===== src/rtl/mem_port_master.sv =====
// Requester endpoint for one port of the shared-RAM controller: takes one client command,
// drives the port until ack, returns a response. Optional timeout: MEM_PORT_MASTER_TIMEOUT_EN.
module mem_port_master #(
    parameter int ADDR_W  = 8,
    parameter int DATA_W  = 8,
    parameter int TIMEOUT = 15
) (
    input  logic              clk,
    input  logic              reset,
    input  logic              cmd_valid,
    output logic              cmd_ready,
    input  logic              cmd_we,
    input  logic [ADDR_W-1:0] cmd_addr,
    input  logic [DATA_W-1:0] cmd_data,
    output logic              rsp_valid,
    input  logic              rsp_ready,
    output logic [DATA_W-1:0] rsp_data,
    output logic              rsp_err,
    output logic              mem_en,
    output logic [ADDR_W-1:0] mem_addr,
    output logic [DATA_W-1:0] mem_di,
    output logic              mem_we,
    input  logic              mem_ack,
    input  logic [DATA_W-1:0] mem_do
);

    typedef enum logic [1:0] {
        IDLE = 2'd0,
        REQ  = 2'd1,
        RESP = 2'd2
    } state_t;

    state_t state, state_next;
    logic   load_cmd;
    logic   capture;
    logic   expire;

`ifdef MEM_PORT_MASTER_TIMEOUT_EN
    localparam logic [7:0] EXPIRE_COUNT = 8'(TIMEOUT - 1);

    logic [7:0] req_count;
    logic       rsp_err_q;

    // An ack arriving in the expiry cycle still wins, so expiry requires ack low.
    assign expire  = (state == REQ) && !mem_ack && (req_count == EXPIRE_COUNT);
    assign rsp_err = rsp_err_q;

    always_ff @(posedge clk or negedge reset) begin
        if (!reset) begin
            req_count <= 8'd0;
            rsp_err_q <= 1'b0;
        end else begin
            if (load_cmd) begin
                req_count <= 8'd0;
            end else if (state == REQ && !mem_ack) begin
                req_count <= req_count + 8'd1;
            end
            if (capture) begin
                rsp_err_q <= 1'b0;
            end else if (expire) begin
                rsp_err_q <= 1'b1;
            end
        end
    end
`else
    assign expire  = 1'b0;
    assign rsp_err = 1'b0;
`endif

    always_ff @(posedge clk or negedge reset) begin
        if (!reset) begin
            state <= IDLE;
        end else begin
            state <= state_next;
        end
    end

    // mem_en is gated by ack combinationally: the controller resamples enables in the
    // ack cycle and would otherwise perform a second access.
    always_comb begin
        state_next = state;
        cmd_ready  = 1'b0;
        rsp_valid  = 1'b0;
        mem_en     = 1'b0;
        load_cmd   = 1'b0;
        capture    = 1'b0;
        case (state)
            IDLE: begin
                cmd_ready = 1'b1;
                if (cmd_valid) begin
                    load_cmd   = 1'b1;
                    state_next = REQ;
                end
            end
            REQ: begin
                mem_en = !mem_ack;
                if (mem_ack) begin
                    capture    = 1'b1;
                    state_next = RESP;
                end else if (expire) begin
                    state_next = RESP;
                end
            end
            RESP: begin
                rsp_valid = 1'b1;
                if (rsp_ready) begin
                    state_next = IDLE;
                end
            end
            default: state_next = IDLE;
        endcase
    end

    always_ff @(posedge clk or negedge reset) begin
        if (!reset) begin
            mem_we   <= 1'b0;
            mem_addr <= '0;
            mem_di   <= '0;
            rsp_data <= '0;
        end else begin
            if (load_cmd) begin
                mem_we   <= cmd_we;
                mem_addr <= cmd_addr;
                mem_di   <= cmd_data;
            end
            if (capture) begin
                rsp_data <= mem_we ? '0 : mem_do;
            end else if (expire) begin
                rsp_data <= '0;
            end
        end
    end

endmodule


===== config.mk =====
export PLATFORM = ihp-sg13g2
export DESIGN_NAME = mem_port_master
export DESIGN_NICKNAME = d
export VERILOG_FILES = /design/src/rtl/mem_port_master.sv
export SDC_FILE = /design/constraint.sdc
export NUM_CORES = 1
export LEC_CHECK = 0
export BUFFER_PORTS_ARGS = -buffer_cell sg13g2_buf_4
export CAP_MARGIN = 15
export CORE_MARGIN = 20
export CORE_UTILIZATION = 42
export CTS_CLUSTER_DIAMETER = 200
export DETAILED_ROUTE_END_ITERATION = 8
export PLACE_DENSITY = 0.87
export SYNTH_ARGS = -nofsm -noshare
export SYNTH_HDL_FRONTEND = slang
export SYNTH_SLANG_ARGS = --single-unit
export TNS_END_PERCENT = 10

===== constraint.sdc =====
create_clock -name clk -period 0.8 [get_ports clk]
set_input_delay 0.12 -clock clk [delete_from_list [all_inputs] [get_ports clk]]
set_output_delay 0.12 -clock clk [all_outputs]
set_load 0.005 [all_outputs]

Yosys cells after proc, flatten, opt, wreduce, memory -nomap -nowiden
Cells that the tools add are included.
{"block": "classes", "n_eq_ne": 5, "muxes": 13, "reduce_logical": 3}
{"op": "2-to-1 mux 8 bit", "count": 2}
{"op": "2-to-1 mux 1 bit", "count": 7}
{"op": "2-to-1 mux 2 bit", "count": 3}
{"op": "inequality test 2 bit (second input constant)", "count": 3}
{"op": "case mux 2 bit (3 select lines)", "count": 1}
{"op": "AND reduction 3 bit", "count": 1}
{"op": "equality test 2 x 1 -> 1 bit (second input constant)", "count": 1}
{"op": "equality test 2 bit (second input constant)", "count": 1}
{"op": "zero test 2 bit", "count": 1}
{"op": "zero test 1 bit", "count": 1}
{"block": "totals", "register_bits": 27, "inputBits": 30, "output_inout_bits": 29}

Longest topological paths before layout
{"block": "logic_depth", "ltp_word": 3, "ltp_mapped": 5, "mapped_depth_nobuf": 3}

Least setup slack after synthesis
No wires, ideal clock.
{"block": "synth_timing", "path_kind": "register to register", "from": "register state[1]", "to": "register mem_addr[0]", "setup_ns": 0.118, "arrival_ns": 0.672, "required_time_ns": 0.682, "path_slack_ns": 0.010, "path_stages_with_launch": 5, "synth_period_minus_slack_ns": 0.790, "path_cell_list": "dfrbpq_1 nor2_2 nand2_2 buf_8 mux2_1"}
{"block": "synth_between", "elab_chain_len": 2}
{"element": "from (decl)", "line_no": "33", "text": "state_t state, state_next;"}
{"element": "from (signal assigned)", "line_no": "74", "text": "state <= state_next;"}
{"element": "zero test 2 bit", "line_no": "87", "text": "case (state)"}
{"element": "2-to-1 mux 1 bit", "line_no": "87"}
{"element": "to (signal assigned)", "line_no": "123", "text": "mem_addr <= cmd_addr;"}
{"element": "to (decl)", "line_no": "20", "text": "output logic [ADDR_W-1:0] mem_addr,"}
Every way passes these cells.
A chain may end at the register's enable or synchronous reset.

Final worst setup path
{"block": "layout_timing", "from": "register state[0]", "to": "register mem_di[2]"}
{"block": "layout_between", "elab_chain_len": 2}
{"element": "zero test 2 bit", "line_no": "87"}
{"element": "2-to-1 mux 1 bit", "line_no": "87"}
{"element": "to (signal assigned)", "line_no": "124", "text": "mem_di <= cmd_data;"}
{"element": "to (decl)", "line_no": "21", "text": "output logic [DATA_W-1:0] mem_di,"}
Every way passes these cells.

==> run summary <==
## Worst setup path
• reg2reg — Worst Setup Path Type
• 2 — Critical path buffers and inverters
• dfrbpq_2 — Crit-path slowest cell
• buf_2, nor2_2, nand2_2, buf_8, mux2_1 — CP cell instances
• register — Crit. End Element
• 8 — Max FO, Critical Path
• 0.22 ns — delay contributed by the slowest stage of the critical path
• 0.88 ns — Worst EP required
• register — startpoint type of the worst setup path
• 0.92 ns — arrival time at the worst endpoint
• flip-flops — critical path's top delay family

## Global routing
• 900 — number of global-route vias before repair
• 9 — largest net degree at the start of global routing
• 0 — antenna violations before repair
• 5.45% — gr usage total
• 0 — total grt overflow
• 6760 um — wire length of the first global-routing pass

## Die
• 109 um — height of the chip
• 59 — num ports
• 45.3% — Initial Util
• 11900 um^2 — die area
• 4410 um^2 — core region area
• 17 — Site Rows
• 0 — number of tap cells inserted
• 109 um — chip width

## Clocking
• 0.21 ns — latest clock arrival within the worst-skew pair
• 0 — CTS Hold Buffers Added
• 2 — number of buffers on the longest clock path
• 27 — clock tree sinks
• buf_2 — Clock Tree Root
• 0.08 ns — Clk pin slew, worst setup/hold paths
• done — clock tree from TritonCTS
• 2 — H-tree levels
• 5 — number of buffers added by the clock tree synthesis step

## Placed design
• 0.600 — final estimated routing congestion in global placement
• 3840 um — DP Wirelength
• 57 — Port-buffer cells
• 2870 um^2 — dpl cell area

## Min path
• in2reg — class of the most critical hold timing path

## Pwr
• 1720 nW/um^2 — PwrDens
• 116 nW — Static Leakage
• 5.23 mW — Total Power Consumption
• 11.3 mV — worst ir drop on vdd

## Timing
• 0.0686 ns — final-layout worst hold slack
• 0.842 ns — final critical delay including setup and external delays
• 0.155 ns — transition time of the tightest slew-check pin
• true — RSZ-0062 raised after global routing
• 0 — number of max-fanout violations in the final report
• -0.0419 ns — final worst setup slack
• 1.19 GHz — maximum operating frequency
• -0.599 ns — post-route setup TNS
• 0.0109 ns — worst clock skew
• 105% — share of the clock period used by the worst path after layout
• 0 — Max Slew Vio Count
• 19 — number of endpoints failing setup at the final stage
• 93.8% — tightest slew margin relative to the limit
• 0 — Final Hold Fails

## Detailed routing
• 4660 um — total routed wirelength
• 5.49 — DR vias/cell
• 2480 um — total routed wire length on the Metal2 layer
• 4 — drt pass-1 iters
• 29.1 um — WL/cell
• 0 — remaining antenna violation count
• 0 — drc violations
• 1970 um — Detail Route Metal3 WL
• 55 — first-iteration detailed-routing DRC count
• 209 um — Metal4 wire length
• 878 — routed vias
• Metal4 — highest layer used for signal routing

## Yosys
• 66.2% — sequential cell area fraction in the yosys report
• 23.8 um^2 — syn avg cell area
• 1 — number of warnings reported in the yosys synthesis log
• 2000 um^2 — cell area after synthesis
• dfrbpq_1 — cell type with the highest aggregate area in the netlist
• 114 — post-synth net total
• dfrbpq_1, mux2_1, mux2_2 — leading cell types by total area after synthesis
• dfrbpq_1, mux2_1, nand2_1, nand2b_1, o21ai_1 — synth cell count leaders
• 84 — cells after synthesis
• dfrbpq_1 — dominant register cell in the synthesized netlist
• 27 — flip-flop and latch count after synthesis
• 16 — Cell variety after synth
• 66.2% — top cell type's share of synthesized area
• dfrbpq_1 — most frequent cell after synthesis

## Final layout
• 54.4% — fraction of layout instances using a drive strength above 1
• 3050 um^2 — Post-Layout Inst Area
• 196 — Fill cells
• 191 — count of nets after finishing
• 52.5% — post-synthesis to final-layout area growth
• 69.1% — final core utilization
• 621 um^2 — area of combinational cells with multiple inputs
• 0 — # diodes
• 1330 um^2 — footprint of the flip-flops and latches

## Outcome
• setup timing — failing checks
• finished, violations left — outcome

## Run
• 0 — Max-Cap Viols

kinds of logic (layout without fill, tap and decap cells):
group / Yosys count / count (layout) / synth area share (%)
compound gates: 10 / 10 / 4.54
buf+inv: 6 / 82 / 2.91
flops: 27 / 27 / 66.2
mux: 17 / 17 / 16.1
other cells: 1 / 1 / 0.363
simple gates: 23 / 23 / 9.90
path summary, 6_finish.rpt:
path | startpoint | to | slack [ns] | depth (start not counted)
worst max-delay path | state[0] | mem_di[2] | -0.04 | 5
worst min-delay path | rsp_ready | state[1] | 0.07 | 2
worst max register to register | state[0] | mem_di[2] | -0.04 | 5
worst min register to register | rsp_data[7] | rsp_data[7] | 0.30 | 2
max in group asynchronous | reset | rsp_data[1] | 0.49 | 2
min in group asynchronous | reset | state[1] | 0.11 | 1
cells in the final DEF (no fill, tap or decap):
master	synthesis	layout
buf_4	0	57
dfrbpq_1	27	24
mux2_1	10	10
buf_2	1	10
nand2b_1	9	9
nand2_1	10	9
o21ai_1	9	9
buf_1	2	8
mux2_2	7	7
buf_8	1	4
dfrbpq_2	0	3
inv_2	0	2
nand2_2	1	2
nor3_2	0	1
nor2_2	1	1
a21oi_1	1	1
nand3b_1	1	1
tielo	1	1
inv_1	2	1
metrics by stage:
| stage | cells | setup WS (ns) |
|---|---|---|
| after floorplan | 84 | 0.0101 |
| after global placement | 148 | 0.0628 |
| after detailed placement | 148 | -0.00970 |
| after CTS | 157 | -0.0326 |
| after global routing | 160 | -0.0891 |
| final | 160 | -0.0419 |
metal layers:
layer   vias to the layer above  global-route usage [%]
Metal3                       18                    8.36
Metal4                        0                       0
Metal2                      404                    14.2
Metal5                        -                       0
Metal1                      456                       -
final cells by class:
class | count | share of cell area [%]
repair buffers | 74 | 33.7
inverters | 2 | 0.476
multi-input cells | 50 | 20.4
tie cells | 1 | 0.238
flip-flops and latches | 27 | 43.6
clock buffers | 5 | 1.49
clock inverters | 1 | 0.179
where the power goes:
group / internal, mW / switching [mW]
sequential: 2.66 / 0.237
combinational: 1.32 / 0.624
clock: 0.130 / 0.260
total: 4.11 / 1.12
state kept, by name, summed over array words and instances, names as in the netlist:
name	count
mem_addr	8
mem_di	8
mem_we	1
rsp_data	8
state	2
worst register-to-register path: stages, from the launching register on:
cell and delay [ns]:
dfrbpq_2 0.22, buf_2 0.08, nor2_2 0.07, nand2_2 0.10, buf_8 0.11, mux2_1 0.14
timing repair:
item,in CTS,in global routing
endpoints found under the hold margin,0,0
pin swaps,1,10
setup endpoints to repair,18,29
resized for setup,10,8
setup buffers,3,3
Power figures use the tool's default switching activity.
